==> config.mk <==
export PLATFORM = ihp-sg13g2
export DESIGN_NAME = decode_stage_flat
export DESIGN_NICKNAME = d
export VERILOG_FILES = /design/src/rtl/decode_stage_if.sv /design/src/rtl/decode_stage.sv /design/src/flat_wrapper.sv
export SDC_FILE = /design/constraint.sdc
export NUM_CORES = 1
export LEC_CHECK = 0
export BUFFER_PORTS_ARGS = -buffer_cell sg13g2_buf_1
export CELL_PAD_IN_SITES_DETAIL_PLACEMENT = 1
export CELL_PAD_IN_SITES_GLOBAL_PLACEMENT = 1
export CORE_UTILIZATION = 30
export DETAILED_ROUTE_END_ITERATION = 10
export HOLD_SLACK_MARGIN = 0.08
export PLACE_DENSITY_LB_ADDON = 0.2
export SLEW_MARGIN = 5
export SYNTH_ARGS = -nofsm -noshare
export SYNTH_HDL_FRONTEND = slang
export SYNTH_SLANG_ARGS = --single-unit
==> constraint.sdc <==
create_clock -name clk_i -period 1.6 [get_ports clk_i]
set_input_delay 0.32 -clock clk_i [delete_from_list [all_inputs] [get_ports clk_i]]
set_output_delay 0.32 -clock clk_i [all_outputs]
set_load 0.1 [all_outputs]
==> src/rtl/decode_stage_if.sv <==
// Fetch handshake, flush / execute-ready controls and the decoded execute-stage bundle.
// DECODE_ILLEGAL_TRAP_EN adds the sticky illegal_o flag.
interface decode_stage_if #(
   parameter int INSTR_W   = 24,
   parameter int REGI_BITS = 4,
   parameter int JUMP_BITS = 10
);
   logic [INSTR_W-1:0]   instr_i;
   logic                 instr_valid_i;
   logic                 instr_ready_o;
   logic                 flush_i;
   logic                 e_ready_i;
   logic                 valid_o;
   logic [REGI_BITS-1:0] rd_o;
   logic [REGI_BITS-1:0] rsa_o;
   logic [REGI_BITS-1:0] rsb_o;
   logic [1:0]           cond;
   logic [2:0]           aluOpcode;
   logic                 enableAluInt;
   logic                 enableAluV;
   logic                 enableMem;
   logic                 enableJump;
   logic                 enableSwap;
   logic                 flagEnd;
   logic                 flagNop;
   logic                 flagImm;
   logic                 flagMemRead;
   logic                 flagMemWrite;
   logic [7:0]           ImmOut;
   logic [JUMP_BITS-1:0] jumpAddress;
   logic [2:0]           swapBitOrigin;
   logic [2:0]           swapBitDest;
   logic                 halted_o;
`ifdef DECODE_ILLEGAL_TRAP_EN
   logic                 illegal_o;

   modport master (
      output instr_i, instr_valid_i, flush_i, e_ready_i,
      input  instr_ready_o, valid_o, rd_o, rsa_o, rsb_o, cond, aluOpcode,
             enableAluInt, enableAluV, enableMem, enableJump, enableSwap,
             flagEnd, flagNop, flagImm, flagMemRead, flagMemWrite,
             ImmOut, jumpAddress, swapBitOrigin, swapBitDest, halted_o, illegal_o
   );
   modport slave (
      input  instr_i, instr_valid_i, flush_i, e_ready_i,
      output instr_ready_o, valid_o, rd_o, rsa_o, rsb_o, cond, aluOpcode,
             enableAluInt, enableAluV, enableMem, enableJump, enableSwap,
             flagEnd, flagNop, flagImm, flagMemRead, flagMemWrite,
             ImmOut, jumpAddress, swapBitOrigin, swapBitDest, halted_o, illegal_o
   );
`else
   modport master (
      output instr_i, instr_valid_i, flush_i, e_ready_i,
      input  instr_ready_o, valid_o, rd_o, rsa_o, rsb_o, cond, aluOpcode,
             enableAluInt, enableAluV, enableMem, enableJump, enableSwap,
             flagEnd, flagNop, flagImm, flagMemRead, flagMemWrite,
             ImmOut, jumpAddress, swapBitOrigin, swapBitDest, halted_o
   );
   modport slave (
      input  instr_i, instr_valid_i, flush_i, e_ready_i,
      output instr_ready_o, valid_o, rd_o, rsa_o, rsb_o, cond, aluOpcode,
             enableAluInt, enableAluV, enableMem, enableJump, enableSwap,
             flagEnd, flagNop, flagImm, flagMemRead, flagMemWrite,
             ImmOut, jumpAddress, swapBitOrigin, swapBitDest, halted_o
   );
`endif
endinterface

==> src/rtl/decode_stage.sv <==
// Decode stage: cracks 24-bit fetch instructions into the execute control bundle (one-entry register).
// Optional DECODE_ILLEGAL_TRAP_EN: illegal classes issue a bubble, raise sticky illegal_o and halt.
module decode_stage #(
   parameter int INSTR_W   = 24,
   parameter int REGI_BITS = 4,
   parameter int JUMP_BITS = 10
) (
   input  logic          clk_i,
   input  logic          rst_i,
   decode_stage_if.slave bus
);
   typedef struct packed {
      logic                 valid;
      logic [REGI_BITS-1:0] rd;
      logic [REGI_BITS-1:0] rsa;
      logic [REGI_BITS-1:0] rsb;
      logic [1:0]           cond;
      logic [2:0]           alu_op;
      logic                 en_alu_int;
      logic                 en_alu_v;
      logic                 en_mem;
      logic                 en_jump;
      logic                 en_swap;
      logic                 f_end;
      logic                 f_nop;
      logic                 f_imm;
      logic                 f_mem_read;
      logic                 f_mem_write;
      logic [7:0]           imm;
      logic [JUMP_BITS-1:0] jump_addr;
      logic [2:0]           swap_org;
      logic [2:0]           swap_dst;
   } bundle_t;

   typedef enum logic {RUN, HALT} state_t;

   state_t  state_reg;
   bundle_t bundle_reg;
   bundle_t dec_next;
   bundle_t bubble;
   logic [3:0] cls;
   logic reads_rsa, reads_rsb;
   logic advance, held_load, interlock, accept;

   assign cls = bus.instr_i[INSTR_W-1 -: 4];

   always_comb begin
      dec_next       = '0;
      dec_next.valid = 1'b1;
      reads_rsa      = 1'b0;
      reads_rsb      = 1'b0;
      case (cls)
         4'h1, 4'h3: begin
            dec_next.en_alu_int = (cls == 4'h1);
            dec_next.en_alu_v   = (cls == 4'h3);
            dec_next.cond       = bus.instr_i[19:18];
            dec_next.alu_op     = bus.instr_i[17:15];
            dec_next.rd         = bus.instr_i[14:11];
            dec_next.rsa        = bus.instr_i[10:7];
            dec_next.rsb        = bus.instr_i[6:3];
            reads_rsa           = 1'b1;
            reads_rsb           = 1'b1;
         end
         4'h2: begin
            dec_next.en_alu_int = 1'b1;
            dec_next.f_imm      = 1'b1;
            dec_next.cond       = bus.instr_i[19:18];
            dec_next.alu_op     = bus.instr_i[17:15];
            dec_next.rd         = bus.instr_i[14:11];
            dec_next.rsa        = bus.instr_i[10:7];
            dec_next.imm        = bus.instr_i[7:0];
         end
         4'h4, 4'h5: begin
            dec_next.en_mem      = 1'b1;
            dec_next.f_mem_read  = (cls == 4'h4);
            dec_next.f_mem_write = (cls == 4'h5);
            dec_next.cond        = bus.instr_i[19:18];
            dec_next.rd          = bus.instr_i[14:11];
            dec_next.rsa         = bus.instr_i[10:7];
            dec_next.imm         = bus.instr_i[7:0];
            reads_rsa            = (cls == 4'h5);
         end
         4'h6: begin
            dec_next.en_jump   = 1'b1;
            dec_next.cond      = bus.instr_i[19:18];
            dec_next.jump_addr = bus.instr_i[JUMP_BITS-1:0];
         end
         4'h7, 4'h8: begin
            dec_next.en_swap  = 1'b1;
            dec_next.cond     = bus.instr_i[19:18];
            dec_next.rd       = bus.instr_i[14:11];
            dec_next.rsa      = bus.instr_i[10:7];
            dec_next.imm      = bus.instr_i[13:6];
            dec_next.swap_org = bus.instr_i[5:3];
            dec_next.swap_dst = bus.instr_i[2:0];
            reads_rsa         = 1'b1;
         end
         4'hF:    dec_next.f_end = 1'b1;
         // NOP and the illegal classes both decode to a bubble
         default: dec_next.f_nop = 1'b1;
      endcase
   end

   always_comb begin
      bubble       = '0;
      bubble.valid = 1'b1;
      bubble.f_nop = 1'b1;
   end

   assign advance   = !bundle_reg.valid || bus.e_ready_i;
   assign held_load = bundle_reg.valid && bundle_reg.en_mem && bundle_reg.f_mem_read;
   assign interlock = (state_reg == RUN) && held_load && bus.instr_valid_i &&
                      ((reads_rsa && (bundle_reg.rd == bus.instr_i[10:7])) ||
                       (reads_rsb && (bundle_reg.rd == bus.instr_i[6:3])));
   assign bus.instr_ready_o = (state_reg == RUN) && advance && !interlock && !bus.flush_i;
   assign accept = bus.instr_valid_i && bus.instr_ready_o;

`ifdef DECODE_ILLEGAL_TRAP_EN
   logic illegal_reg;
   logic is_illegal;
   assign is_illegal    = (cls >= 4'h9) && (cls <= 4'hE);
   assign bus.illegal_o = illegal_reg;
`endif

   always_ff @(posedge clk_i or posedge rst_i) begin
      if (rst_i) begin
         state_reg  <= RUN;
         bundle_reg <= '0;
`ifdef DECODE_ILLEGAL_TRAP_EN
         illegal_reg <= 1'b0;
`endif
      end else if (bus.flush_i) begin
         bundle_reg <= '0;
      end else if (advance) begin
         if (interlock) begin
            bundle_reg <= bubble;
         end else if (accept) begin
            bundle_reg <= dec_next;
            if (dec_next.f_end)
               state_reg <= HALT;
`ifdef DECODE_ILLEGAL_TRAP_EN
            if (is_illegal) begin
               state_reg   <= HALT;
               illegal_reg <= 1'b1;
            end
`endif
         end else begin
            bundle_reg <= '0;
         end
      end
   end

   assign bus.valid_o       = bundle_reg.valid;
   assign bus.rd_o          = bundle_reg.rd;
   assign bus.rsa_o         = bundle_reg.rsa;
   assign bus.rsb_o         = bundle_reg.rsb;
   assign bus.cond          = bundle_reg.cond;
   assign bus.aluOpcode     = bundle_reg.alu_op;
   assign bus.enableAluInt  = bundle_reg.en_alu_int;
   assign bus.enableAluV    = bundle_reg.en_alu_v;
   assign bus.enableMem     = bundle_reg.en_mem;
   assign bus.enableJump    = bundle_reg.en_jump;
   assign bus.enableSwap    = bundle_reg.en_swap;
   assign bus.flagEnd       = bundle_reg.f_end;
   assign bus.flagNop       = bundle_reg.f_nop;
   assign bus.flagImm       = bundle_reg.f_imm;
   assign bus.flagMemRead   = bundle_reg.f_mem_read;
   assign bus.flagMemWrite  = bundle_reg.f_mem_write;
   assign bus.ImmOut        = bundle_reg.imm;
   assign bus.jumpAddress   = bundle_reg.jump_addr;
   assign bus.swapBitOrigin = bundle_reg.swap_org;
   assign bus.swapBitDest   = bundle_reg.swap_dst;
   assign bus.halted_o      = (state_reg == HALT);
endmodule

==> src/flat_wrapper.sv <==
// flat-port wrapper written by rule: the top's interface ports become plain ports
module decode_stage_flat 
#(
   parameter int INSTR_W   = 24,
   parameter int REGI_BITS = 4,
   parameter int JUMP_BITS = 10
)
  (clk_i, rst_i, bus_instr_i, bus_instr_valid_i, bus_flush_i, bus_e_ready_i, bus_instr_ready_o, bus_valid_o, bus_rd_o, bus_rsa_o, bus_rsb_o, bus_cond, bus_aluOpcode, bus_enableAluInt, bus_enableAluV, bus_enableMem, bus_enableJump, bus_enableSwap, bus_flagEnd, bus_flagNop, bus_flagImm, bus_flagMemRead, bus_flagMemWrite, bus_ImmOut, bus_jumpAddress, bus_swapBitOrigin, bus_swapBitDest, bus_halted_o);
  decode_stage_if #(.INSTR_W(INSTR_W), .REGI_BITS(REGI_BITS), .JUMP_BITS(JUMP_BITS)) bus_i ();
  input  logic clk_i;
  input  logic rst_i;
  input wire logic [$bits(bus_i.instr_i)-1:0] bus_instr_i;
  input wire logic [$bits(bus_i.instr_valid_i)-1:0] bus_instr_valid_i;
  input wire logic [$bits(bus_i.flush_i)-1:0] bus_flush_i;
  input wire logic [$bits(bus_i.e_ready_i)-1:0] bus_e_ready_i;
  output wire logic [$bits(bus_i.instr_ready_o)-1:0] bus_instr_ready_o;
  output wire logic [$bits(bus_i.valid_o)-1:0] bus_valid_o;
  output wire logic [$bits(bus_i.rd_o)-1:0] bus_rd_o;
  output wire logic [$bits(bus_i.rsa_o)-1:0] bus_rsa_o;
  output wire logic [$bits(bus_i.rsb_o)-1:0] bus_rsb_o;
  output wire logic [$bits(bus_i.cond)-1:0] bus_cond;
  output wire logic [$bits(bus_i.aluOpcode)-1:0] bus_aluOpcode;
  output wire logic [$bits(bus_i.enableAluInt)-1:0] bus_enableAluInt;
  output wire logic [$bits(bus_i.enableAluV)-1:0] bus_enableAluV;
  output wire logic [$bits(bus_i.enableMem)-1:0] bus_enableMem;
  output wire logic [$bits(bus_i.enableJump)-1:0] bus_enableJump;
  output wire logic [$bits(bus_i.enableSwap)-1:0] bus_enableSwap;
  output wire logic [$bits(bus_i.flagEnd)-1:0] bus_flagEnd;
  output wire logic [$bits(bus_i.flagNop)-1:0] bus_flagNop;
  output wire logic [$bits(bus_i.flagImm)-1:0] bus_flagImm;
  output wire logic [$bits(bus_i.flagMemRead)-1:0] bus_flagMemRead;
  output wire logic [$bits(bus_i.flagMemWrite)-1:0] bus_flagMemWrite;
  output wire logic [$bits(bus_i.ImmOut)-1:0] bus_ImmOut;
  output wire logic [$bits(bus_i.jumpAddress)-1:0] bus_jumpAddress;
  output wire logic [$bits(bus_i.swapBitOrigin)-1:0] bus_swapBitOrigin;
  output wire logic [$bits(bus_i.swapBitDest)-1:0] bus_swapBitDest;
  output wire logic [$bits(bus_i.halted_o)-1:0] bus_halted_o;
  assign bus_i.instr_i = bus_instr_i;
  assign bus_i.instr_valid_i = bus_instr_valid_i;
  assign bus_i.flush_i = bus_flush_i;
  assign bus_i.e_ready_i = bus_e_ready_i;
  assign bus_instr_ready_o = bus_i.instr_ready_o;
  assign bus_valid_o = bus_i.valid_o;
  assign bus_rd_o = bus_i.rd_o;
  assign bus_rsa_o = bus_i.rsa_o;
  assign bus_rsb_o = bus_i.rsb_o;
  assign bus_cond = bus_i.cond;
  assign bus_aluOpcode = bus_i.aluOpcode;
  assign bus_enableAluInt = bus_i.enableAluInt;
  assign bus_enableAluV = bus_i.enableAluV;
  assign bus_enableMem = bus_i.enableMem;
  assign bus_enableJump = bus_i.enableJump;
  assign bus_enableSwap = bus_i.enableSwap;
  assign bus_flagEnd = bus_i.flagEnd;
  assign bus_flagNop = bus_i.flagNop;
  assign bus_flagImm = bus_i.flagImm;
  assign bus_flagMemRead = bus_i.flagMemRead;
  assign bus_flagMemWrite = bus_i.flagMemWrite;
  assign bus_ImmOut = bus_i.ImmOut;
  assign bus_jumpAddress = bus_i.jumpAddress;
  assign bus_swapBitOrigin = bus_i.swapBitOrigin;
  assign bus_swapBitDest = bus_i.swapBitDest;
  assign bus_halted_o = bus_i.halted_o;
  decode_stage #(.INSTR_W(INSTR_W), .REGI_BITS(REGI_BITS), .JUMP_BITS(JUMP_BITS)) u_core (.clk_i(clk_i), .rst_i(rst_i), .bus(bus_i));
endmodule
* Word-level counts from Yosys, hierarchy flattened
Cells that the tools add are included.
** Storage, ports and cells
- Register bits :: 53
- Output and inout bits :: 54
- Word-level logic and storage cells :: 82
** Cells by class
- Equal/unequal tests :: 11
- Mux-type cells :: 21
- Bitwise logic cells :: 3
- Reductions and logical operators :: 26
** Operator list (number)
- 52-bit two-way mux :: 4
- 4-bit by 3-bit equality test with 1-bit output, second input constant :: 4
- 8-bit one-hot mux with 2 select lines :: 1
- 1-bit logical AND :: 11
- 10-bit two-way mux :: 1
- 9-bit OR reduction :: 1
- 4-bit by 2-bit equality test with 1-bit output, second input constant :: 2
- 4-bit equality test :: 2
- 4-bit equality test, second input constant :: 2
- 1-bit two-way mux :: 8
- 8-bit two-way mux :: 1
- 4-bit one-hot mux with 2 select lines :: 1
- 8-bit OR reduction :: 1
- 7-bit OR reduction :: 1
- 6-bit two-way mux :: 1
- 2-bit OR reduction :: 3
- 5-bit AND reduction :: 1
- 4-bit by 1-bit equality test with 1-bit output, second input constant :: 1
- 2-bit two-way mux :: 2
- 4-bit two-way mux :: 1
- 4-bit OR reduction :: 1
- 1-bit zero test :: 3
- 1-bit NOT :: 3
- 3-bit OR reduction :: 1
- 3 further kinds :: 4

* Depth between registers and ports, before layout
- Word-level depth :: 14
- Mapped depth :: 8
- Depth with buffers taken out :: 5

* Worst setup path before layout
No wires, ideal clock.
- Path type :: reg-to-output
- Start :: reg u_core.bundle_reg (netlist bit u_core.bus.rd_o[0])
- End :: out bus_instr_ready_o
- Data arrival time :: 1.253 ns
- Data required time :: 1.280 ns
- Slack :: 0.027 ns
- Stages on the path, launching flop included :: 6
- Buffers on the path :: 0
- Cell sequence :: dfrbpq_1 > xor2_1 > nor2_1 > nand4_1 > and2_1 > and2_1
** On the way
- Longest elaborated chain between the ends :: 7
- Elaborated cells between the ends (all ways) :: 9
** Ends and longest elaborated chain
- from (decl) :: RTL line decode_stage.sv:38 : bundle_t bundle_reg;
- from (signal assigned) :: RTL line decode_stage.sv:136 : bundle_reg <= bubble;
- from (signal assigned) :: RTL line decode_stage.sv:138 : bundle_reg <= dec_next;
- 4-bit equality test (on tied branches) :: RTL line decode_stage.sv:113, decode_stage.sv:114
- 1-bit logical AND (on tied branches) :: RTL line decode_stage.sv:113, decode_stage.sv:114
- 1-bit logical OR * :: RTL line decode_stage.sv:113 : ((reads_rsa && (bundle_reg.rd == bus.instr_i[10:7])) ||
- 1-bit logical AND * :: RTL line decode_stage.sv:112 : assign interlock = (state_reg == RUN) && held_load && bus.instr_valid_i &&
- 1-bit zero test * :: RTL line decode_stage.sv:115 : assign bus.instr_ready_o = (state_reg == RUN) && advance && !interlock && !bus.flush_i;
- 1-bit logical AND * (2 in a row) :: RTL line decode_stage.sv:115
- to (decl) :: RTL line flat_wrapper.sv:16 : output wire logic [$bits(bus_i.instr_ready_o)-1:0] bus_instr_ready_o;
Mark *: on every way between the ends. The rest lies on a longest branch, timed or not.

* Worst setup path after layout
- Start :: in bus_instr_i[23]
- End :: out bus_instr_ready_o
** On the way
- Longest elaborated chain between the ends :: 9
- Elaborated cells between the ends (all ways) :: 18
** Ends and longest elaborated chain
- from (decl) :: RTL line flat_wrapper.sv:12 : input wire logic [$bits(bus_i.instr_i)-1:0] bus_instr_i;
- 4-bit by 3-bit equality test with 1-bit output (tied with other cells) :: RTL line decode_stage.sv:52 : case (cls)
- 4-bit OR reduction (no source line) / 2-bit OR reduction (equally long branches)
- 1-bit one-hot mux with 2 select lines / 1-bit two-way mux (equally long branches) :: RTL line decode_stage.sv:52
- 1-bit logical AND (on tied branches) :: RTL line decode_stage.sv:113, decode_stage.sv:114
- 1-bit logical OR * :: RTL line decode_stage.sv:113
- 1-bit logical AND * :: RTL line decode_stage.sv:112
- 1-bit zero test * :: RTL line decode_stage.sv:115
- 1-bit logical AND * (2 in a row) :: RTL line decode_stage.sv:115
Marks and branches as above.

==> results by group <==
Global routing
  – Grt ovf: 0
  – Total GRT Usage: 6.606%
  – Initial antenna violation count: 0
  – First-pass GRT wire length: 19.66 mm
  – Vias in the first global route: 2804
  – Pin count of the biggest net entering global routing: 9

Routing
  – Pre-antenna DRT Iters: 4
  – Vias post-DR: 2558
  – Metal3 wire len: 6.278 mm
  – Remaining DRCs: 0
  – Via density: 5.761
  – Detailed Route WL: 13.01 mm
  – Drt wl/cell: 29.31 um
  – Initial DRC count: 126
  – Metal2 Wirelength: 6.634 mm
  – Post-DRT Antenna Nets: 0
  – Routed wl Metal4: 100 um

Place
  – Port Buffers: 82
  – DP Area: 5755 um^2
  – GP Congestion: 0.4965
  – Cells after DPL: 432
  – Post-DP HPWL: 10.62 mm

Finish
  – N_diodes: 0
  – Final instance area: 5910 um^2
  – Most common cell after layout, fill and taps aside: buf_1
  – Multi-input gate area: 2009 um^2
  – Area Overhead vs Synth: 15.70%
  – Fin util: 35.35%
  – Register Area: 2596 um^2
  – Layout cell share with drive strength beyond 1: 6.306%
  – Number of fill cells: 1261
  – Layout Nets: 472
  – Non-Filler Instances: 444
  – Most frequent cells in the layout: buf_1 (122), nand2_1 (83), o21ai_1 (58)

STA
  – Relative max-transition margin: 82.41%
  – Final setup viols: 0
  – Setup Skew: 0.01001 ns
  – Max-fanout violation count: 0
  – Final TNS setup: 0 ns
  – Fin Hold WS: 0.2317 ns
  – Final Hold Viols: 0
  – Period utilization: 96.09%
  – Final slew viol count: 0
  – Peak Freq: 0.6504 GHz
  – Worst Tran Pin Value: 0.4411 ns
  – Crit path time final: 1.538 ns
  – Unrepaired setup endpoints after global routing: no

Clock tree
  – Clk slew on worst S/H paths: 0.05 ns
  – CTS buffer count: 9
  – Clock Sinks: 53
  – Clock buffer depth: 2
  – Post-CTS resize count: 0
  – CTS tree: built
  – Hold buffers post-CTS: 0
  – Latest clock arrival within the worst-skew pair: 0.25 ns
  – Setup bufs post-CTS: 0
  – H-tree Lvls: 3
  – Root Buffer Master: buf_4

Yosys
  – Syn nets: 345
  – Yosys cell types: 27
  – Mapped cell area: 5108 um^2
  – Syn_area_per_cell: 16.16 um^2
  – Register bit total from synthesis: 53
  – Yosys Warn Count: 1
  – Seq/Total Area, Yosys: 50.84%
  – Post-synthesis cell count: 316

Critical path
  – CP max FO: 4
  – Crit start category: primary input
  – Worst R2R Path Depth: 6
  – CP Cell Sequence: buf_1 -> nand2b_1 -> o21ai_1 -> nand4_1 -> and2_1 -> and2_1 -> buf_8
  – Buf/Inv on CP: 2
  – CP max stage cell: nand2b_1
  – Worst path depth: 7
  – CP arrival: 1.22 ns
  – Slowest stage delay, CP: 0.17 ns
  – Most used cell, CP: and2_1
  – Kind of critical path: in -> out
  – Crit-path leading delay family: simple AND/OR/NAND/NOR gates
  – Endpoint class of the critical path: output pin
  – Worst Path Required: 1.28 ns

Floorplan
  – Row count: 34
  – Chip width: 165.5 um
  – Core Area: 16720 um^2
  – Die area: 27380 um^2
  – Starting Density: 30.55%
  – Tapcells: 0
  – Die Span Y: 165.5 um
  – Io pins: 83

Min path
  – Hold crit path type: in -> reg
  – Hold Crit Depth: 3

Flow run
  – Max cap viols: 0

Power
  – PwrDens: 416.9 nW/um^2
  – P_leak: 650.5 nW
  – Max rail drop VDD: 4803 uV

Run status
  – Status: finished clean
## layout make-up
| class | instances | area share (%) |
|---|---|---|
| sequential | 53 | 43.94 |
| multi-input combinational | 223 | 33.99 |
| timing repair buffer | 134 | 17.56 |
| clock buffer | 9 | 2.211 |
| inverter | 22 | 2.026 |
| clock inverter | 3 | 0.2763 |
## cells by family (layout without fill, tap and decap cells)
kind of cell	count (synthesis)	count (layout)	share of synthesized area, %
AND/OR/NAND/NOR	129	129	20.46
AO/OA/AOI/OAI	84	84	15.87
flip-flops	53	53	50.84
buffers and inverters	40	168	9.984
XOR/XNOR	10	10	2.842
## cell usage after synthesis
master	number	area share [%]
a21oi_1	3	0.53
nor2b_2	2	0.50
or2_1	1	0.18
a221oi_1	1	0.28
nor4_2	1	0.43
buf_1	6	0.85
xnor2_1	1	0.28
buf_4	1	0.28
buf_16	6	5.3
and2_1	3	0.53
xor2_1	9	2.6
nand3_1	12	2.1
o21ai_1	58	10
nand2_1	83	12
buf_2	4	0.71
buf_8	1	0.46
nor3_2	1	0.32
nand2b_1	5	0.89
nor3_1	5	0.89
dfrbpq_1	53	51
inv_1	22	2.3
a21o_1	2	0.50
nor2b_1	7	1.2
nand4_1	2	0.43
a22oi_1	20	4.2
nor2_2	2	0.43
nor2_1	5	0.71
## report_power, final
| part | switching [mW] | internal (mW) |
|---|---|---|
| sequential | 0 | 1.78 |
| combinational | 0.108 | 0.0554 |
| clock | 0.308 | 0.214 |
| total | 0.417 | 2.05 |
## flip-flops by register name (all words and copies together) (netlist names), 2 cells and up
name and cells:
u_core.bus.rsa_o 4, u_core.bus.rd_o 4, u_core.bus.cond 2, u_core.bus.aluOpcode 3, u_core.bus.ImmOut 8, u_core.bus.swapBitOrigin 3
u_core.bus.swapBitDest 3, u_core.bus.jumpAddress 10, u_core.bus.rsb_o 4
## final timing paths
path	endpoint	slack, ns	startpoint
setup / recovery	bus_instr_ready_o	0.06	bus_instr_i[23]
hold / removal	u_core.bus.aluOpcode[0]	0.23	bus_instr_i[15]
setup reg to reg	u_core.bus.jumpAddress[5]	0.35	u_core.bus.valid_o
hold reg to reg	u_core.bus.aluOpcode[1]	0.29	u_core.bus.aluOpcode[1]
max in group asynchronous	u_core.bus.jumpAddress[2]	0.84	rst_i
min in group asynchronous	u_core.bus.flagMemRead	0.38	rst_i
## through the flow
| step | power, mW | setup WS, ns |
|---|---|---|
| after floorplan | 1.898 | 0.02658 |
| after global placement | 1.968 | 0.1000 |
| after detailed placement | 1.969 | 0.08314 |
| after CTS | 2.479 | 0.04732 |
| after global routing | 2.542 | 0.004345 |
| final | 2.463 | 0.06250 |
## worst min-delay path, stage by stage
cell,delay (ns)
buf_1,0.05
nand2_1,0.03
o21ai_1,0.04
## routing by layer
layer | GRT usage [%] | part of all wire [%]
Metal2 | 15.56 | 51
Metal4 | 0.03372 | 0.77
Metal5 | 0 | 0
Metal3 | 11.25 | 48
Power figures use the tool's default switching activity.
